$ cat config.mk
export PLATFORM = asap7
export DESIGN_NAME = comb_bist_sweep
export DESIGN_NICKNAME = d
export VERILOG_FILES = /design/src/rtl/comb_bist_sweep.sv
export SDC_FILE = /design/constraint.sdc
export NUM_CORES = 1
export LEC_CHECK = 0
export ABC_CLOCK_PERIOD_IN_PS = 270
export BUFFER_PORTS_ARGS = -buffer_cell BUFx2_ASAP7_75t_R
export CORE_ASPECT_RATIO = 1.4
export CORE_MARGIN = 1.5
export CORE_UTILIZATION = 53
export CORNER = TC
export CTS_CLUSTER_DIAMETER = 20
export DETAILED_ROUTE_END_ITERATION = 8
export GPL_ROUTABILITY_DRIVEN = 0
export PLACE_DENSITY = 0.83
export REMOVE_ABC_BUFFERS = 1
export SYNTH_ARGS = -nofsm -noshare
export SYNTH_HDL_FRONTEND = slang
export SYNTH_SLANG_ARGS = --single-unit
export TNS_END_PERCENT = 10
$ cat constraint.sdc
# times in ps, capacitances in fF
create_clock -name clk -period 270 [get_ports clk]
set_input_delay 67.5 -clock clk [delete_from_list [all_inputs] [get_ports clk]]
set_output_delay 67.5 -clock clk [all_outputs]
set_load 0.5 [all_outputs]
$ cat src/rtl/comb_bist_sweep.sv
// comb_bist_sweep: exhaustive-sweep self-test controller for a small combinational block.
// Walks every IN_W-bit stimulus value, holding each one for HOLD cycles. On the last
// cycle of each hold window the response is folded into a MISR. After the all-ones
// combination the signature is compared against golden and the verdict is latched.
module comb_bist_sweep #(
    parameter int              IN_W  = 4,
    parameter int              OUT_W = 3,
    parameter int              HOLD  = 3,
    parameter int              SIG_W = 16,
    parameter logic [SIG_W-1:0] POLY = 16'h1021
) (
    input  logic             clk,
    input  logic             rst,
    input  logic             start,
    input  logic             abort,
    input  logic [SIG_W-1:0] golden,
    input  logic [OUT_W-1:0] resp,
    output logic [IN_W-1:0]  stim,
    output logic             busy,
    output logic             done,
    output logic             pass,
    output logic [SIG_W-1:0] signature
);

    // The hold counter needs at least one bit, even when HOLD == 1.
    localparam int HOLD_W = (HOLD > 1) ? $clog2(HOLD) : 1;
    localparam logic [HOLD_W-1:0] HOLD_LAST = HOLD_W'(HOLD - 1);
    localparam logic [SIG_W-1:0]  SEED      = '1;
    localparam logic [IN_W-1:0]   STIM_LAST = '1;

    typedef enum logic [1:0] {
        ST_IDLE  = 2'd0,
        ST_DRIVE = 2'd1,
        ST_DONE  = 2'd2
    } state_e;

    state_e              state_q, state_d;
    logic [IN_W-1:0]     stim_q,  stim_d;
    logic [HOLD_W-1:0]   hold_q,  hold_d;
    logic [SIG_W-1:0]    sig_q,   sig_d;
    logic                pass_q,  pass_d;

    logic [SIG_W-1:0]    resp_ext;
    logic [SIG_W-1:0]    misr_next;
    logic                sample_cycle;
    logic                last_combo;

    // The response is zero-extended to the MISR width before folding in.
    assign resp_ext = SIG_W'(resp);

    // One MISR step: shift left, XOR the polynomial when the top bit falls out,
    // then XOR in the current response. Built bit by bit so the taps are explicit.
    generate
        for (genvar gi = 0; gi < SIG_W; gi++) begin : g_misr
            if (gi == 0) begin : g_lsb
                assign misr_next[gi] = (sig_q[SIG_W-1] & POLY[gi]) ^ resp_ext[gi];
            end else begin : g_upper
                assign misr_next[gi] = sig_q[gi-1] ^ (sig_q[SIG_W-1] & POLY[gi]) ^ resp_ext[gi];
            end
        end
    endgenerate

    assign sample_cycle = (hold_q == HOLD_LAST);
    assign last_combo   = (stim_q == STIM_LAST);

    // Next-state and datapath updates; everything holds unless a transition says otherwise.
    always_comb begin
        state_d = state_q;
        stim_d  = stim_q;
        hold_d  = hold_q;
        sig_d   = sig_q;
        pass_d  = pass_q;
        case (state_q)
            ST_IDLE: begin
                if (start) begin
                    state_d = ST_DRIVE;
                    stim_d  = '0;
                    hold_d  = '0;
                    sig_d   = SEED;
                    pass_d  = 1'b0;
                end
            end
            ST_DRIVE: begin
                if (abort) begin
                    // Abort wins over a coincident sample: nothing is folded in.
                    state_d = ST_IDLE;
                    stim_d  = '0;
                    hold_d  = '0;
                    sig_d   = SEED;
                    pass_d  = 1'b0;
                end else if (sample_cycle) begin
                    sig_d  = misr_next;
                    hold_d = '0;
                    if (!last_combo) begin
                        stim_d = stim_q + IN_W'(1);
                    end else begin
                        // stim stays at all ones; the verdict uses the signature being written now.
                        pass_d  = (misr_next == golden);
                        state_d = ST_DONE;
                    end
                end else begin
                    hold_d = hold_q + HOLD_W'(1);
                end
            end
            ST_DONE: begin
                // start is deliberately not looked at here; restart is from IDLE only.
                state_d = ST_IDLE;
            end
            default: begin
                state_d = ST_IDLE;
            end
        endcase
    end

    // State and datapath registers with synchronous reset back to the seed.
    always_ff @(posedge clk) begin
        if (rst) begin
            state_q <= ST_IDLE;
            stim_q  <= '0;
            hold_q  <= '0;
            sig_q   <= SEED;
            pass_q  <= 1'b0;
        end else begin
            state_q <= state_d;
            stim_q  <= stim_d;
            hold_q  <= hold_d;
            sig_q   <= sig_d;
            pass_q  <= pass_d;
        end
    end

    assign stim      = stim_q;
    assign busy      = (state_q == ST_DRIVE);
    assign done      = (state_q == ST_DONE);
    assign pass      = pass_q;
    assign signature = sig_q;

endmodule

==> reports/summary.txt <==
======================================================================================
Data required, critical path ............................................       305 ps
Max-cap violations ......................................................            0
CP bufs+invs ............................................................            0
Max-slew violation count ................................................            0
Total count of hold-check failures in the final report ..................            0
Slew headroom ...........................................................        73.6%
Ratio of cells with drive above 1 in the final layout ...................        41.4%
Antenna-violating nets left .............................................            0
Clock slew at the register clock pins of the worst setup and hold paths .        40 ps
Setup Buffers After CTS .................................................            0
Worst Setup Start Kind ..................................................    flip-flop
CP Cell Sequence ........................................................ XOR2x2 > XOR2x2 > OR5x1 > OR4x1 > OAI22x1
Max stage delay cell, worst path ........................................     DFFHQNx1
M3 usage in global routing ..............................................        11.7%
Post-detailed-route wirelength per cell .................................      1.55 um
Leakage power ...........................................................      23.4 nW
Unrepaired setup endpoints after global routing .........................           no
Delay of the slowest cell on the worst path .............................        76 ps
Total routing usage reported by global routing ..........................        6.05%
Type of the worst setup path ............................................ flip-flop to flip-flop
M3 WL post-DR ...........................................................       205 um
Dpl hpwl ................................................................       354 um
Number of optimization iterations in the first detailed-route pass ......            2
H-tree levels ...........................................................            1
Horizontal die dimension ................................................      8.37 um
Overall die area ........................................................     88.0 um2
Clock latency reported for the late side of the worst-skew pair .........        49 ps
Layer with the highest usage after global routing .......................           M2
Mean Syn Cell Area ......................................................    0.124 um2
Run status ..............................................................    completed
Cell occurring most often along the worst timing path ...................       XOR2x2
Synthesized instance count ..............................................          173
Total of warnings raised by yosys .......................................            1
Worst setup skew after layout ...........................................      4.68 ps
Grt total ovfl ..........................................................            0
Share of synthesized area occupied by flip-flops and latches ............        34.1%
Global-route wire length before repair ..................................       697 um
Total wire length .......................................................       426 um
Nets ....................................................................          244
Effective utilization at floorplan ......................................        54.9%
Final Setup Violations ..................................................            0
Final period util .......................................................        94.2%
Amount of wire on M4 after detailed routing .............................        44 um
Crit end category .......................................................    flip-flop
M2 usage in global routing ..............................................        13.3%
Filler cell count in the final layout ...................................          208
CTS tree ................................................................         done
Area of the mapped netlist ..............................................     21.4 um2
Pin count of the biggest net entering global routing ....................           15
Height of the die .......................................................      10.5 um
Placeable core area .....................................................     39.0 um2
Via density per instance ................................................         5.84
Tightest Pin Transition .................................................      84.4 ps
# port buffers ..........................................................           45
Yosys reg bits ..........................................................           25
Total Negative Setup Slacks .............................................         0 ps
Total number of vias ....................................................         1601
Number of global-route vias before repair ...............................         1539
DRT M2 WL ...............................................................       154 um
Signed area change from the synthesized netlist to the final layout .....        23.0%
Number of library cell types mapped by synthesis ........................           27
First-iteration detailed-routing DRC count ..............................           23
CTS Root Cell ...........................................................        BUFx2
ANT cells ...............................................................            0
Achievable clock frequency ..............................................     3930 MHz
CTS buffer count ........................................................            3
Crit path max-delay family .............................................. simple AND/OR/NAND/NOR gates
Worst Path Arrival ......................................................       289 ps
Clock Sink Count ........................................................           25
Total DRC errors in the routed layout ...................................            0
Worst vdd ir ............................................................      3.82 mV
Worst min-delay path class .............................................. primary input to flip-flop
Post-cts repair resize count ............................................            0
Fin crit period .........................................................       254 ps
FF-to-FF setup slack ....................................................        16 ps
Number of rows created at floorplan .....................................           27
Largest fanout on the critical path .....................................            4
Total Power Consumption .................................................       203 uW
Largest buffer count on any clock path ..................................            2
Power per cell area .....................................................  7710 mW/mm2
IO Count ................................................................           46
Hold bufs inserted after CTS ............................................            0
GR Util M4 ..............................................................        2.00%
======================================================================================
## cells in the mapped netlist
| library cell | n | area, um2 |
|---|---|---|
| XOR2x2 | 5 | 0.802 |
| AND3x1 | 7 | 0.612 |
| NAND2x2 | 1 | 0.146 |
| XNOR2x2 | 12 | 1.92 |
| OR3x1 | 7 | 0.612 |
| INVx1 | 25 | 1.09 |
| AND2x4 | 1 | 0.146 |
| BUFx6f | 2 | 0.292 |
| AOI21x1 | 1 | 0.117 |
| AO32x1 | 1 | 0.117 |
| OAI21x1 | 3 | 0.350 |
| BUFx3 | 1 | 0.0875 |
| OR5x1 | 1 | 0.117 |
| OAI22x1 | 1 | 0.146 |
| AND2x2 | 8 | 0.700 |
| NAND2x1 | 10 | 0.875 |
| BUFx2 | 5 | 0.365 |
| OR4x1 | 7 | 0.714 |
| NOR2x1 | 6 | 0.525 |
| INVx2 | 1 | 0.0583 |
| OA21x2 | 4 | 0.408 |
| DFFHQNx1 | 25 | 7.29 |
| AOI211x1 | 1 | 0.175 |
| OA211x2 | 2 | 0.233 |
| XNOR2x1 | 4 | 0.700 |
| OR2x2 | 2 | 0.175 |
| AO21x1 | 30 | 2.62 |
## per-layer routing
layer	vias to the layer above	part of all wire [%]
M5	0	5.2
M1	652	-
M2	813	36
M7	-	0
M4	23	10
M6	0	0
M3	113	48
## flip-flops by register name (all words and copies together), names as in the netlist
| signal | count |
|---|---|
| hold_q | 2 |
| signature | 16 |
| pass | 1 |
| state_q | 2 |
| stim | 4 |
## where the power goes
| part | switching, mW | internal (mW) | total, mW | leakage [nW] |
|---|---|---|---|---|
| Clock | 0.0316 | 0.0152 | 0.0468 | 0.273 |
| Sequential | 0.00213 | 0.111 | 0.113 | 5.39 |
| Combinational | 0.0206 | 0.0225 | 0.0432 | 17.8 |
| Total | 0.0544 | 0.149 | 0.203 | 23.4 |
## through the flow
stage / instance area, um2 / setup WS [ps] / util (%) / instances / hold slack [ps]
after CTS: 26.3 / 15.3 / 67.6 / 274 / 44.4
after global placement: 26.0 / 14.7 / 66.8 / 270 / 56.7
after floorplan: 20.7 / 22.8 / - / 165 / 55.2
final: 26.3 / 15.6 / 67.6 / 274 / 45.5
after global routing: 26.3 / 8.70 / 67.6 / 274 / 44.8
after detailed placement: 26.0 / 12.6 / 66.8 / 270 / 57.3
## worst paths after layout
kind,from,end,cells past startpoint
worst min register to register,stim[3],stim[3],1
worst max-delay path,signature[15],pass,5
worst max register to register,signature[15],pass,5
worst min-delay path,rst,signature[14],2
## cells in the final DEF (no fill, tap or decap), types with 2 or more instances in the layout
master	Yosys	layout
AND2x2	8	8
AND3x1	7	7
AO21x1	30	30
BUFx2	5	49
BUFx3	1	6
DFFHQNx1	25	25
INVx1	25	25
NAND2x1	10	10
NOR2x1	6	6
OA211x2	2	2
OA21x2	4	4
OAI21x1	3	3
OR2x2	2	2
OR3x1	7	7
OR4x1	7	7
XNOR2x1	4	4
XNOR2x2	12	12
XOR2x2	5	5
## cell families after synthesis
logic type / share of synthesized area [%]
AOI/OAI and AO/OA: 19.5
DFF: 34.1
and+or+nand+nor: 21.6
buffers and inverters: 8.86
xor gates and xnor gates: 16.0
## layout make-up
type | instances | area [um2] | share of cell area, %
inverters | 26 | 1.15 | 4.37
repair buffers | 51 | 3.81 | 14.5
well taps | 54 | 1.57 | 5.98
flip-flops and latches | 25 | 7.29 | 27.7
multi-input cells | 114 | 12.2 | 46.4
clock buffers | 4 | 0.292 | 1.11
Note: power is estimated with default switching activity, not from simulation.
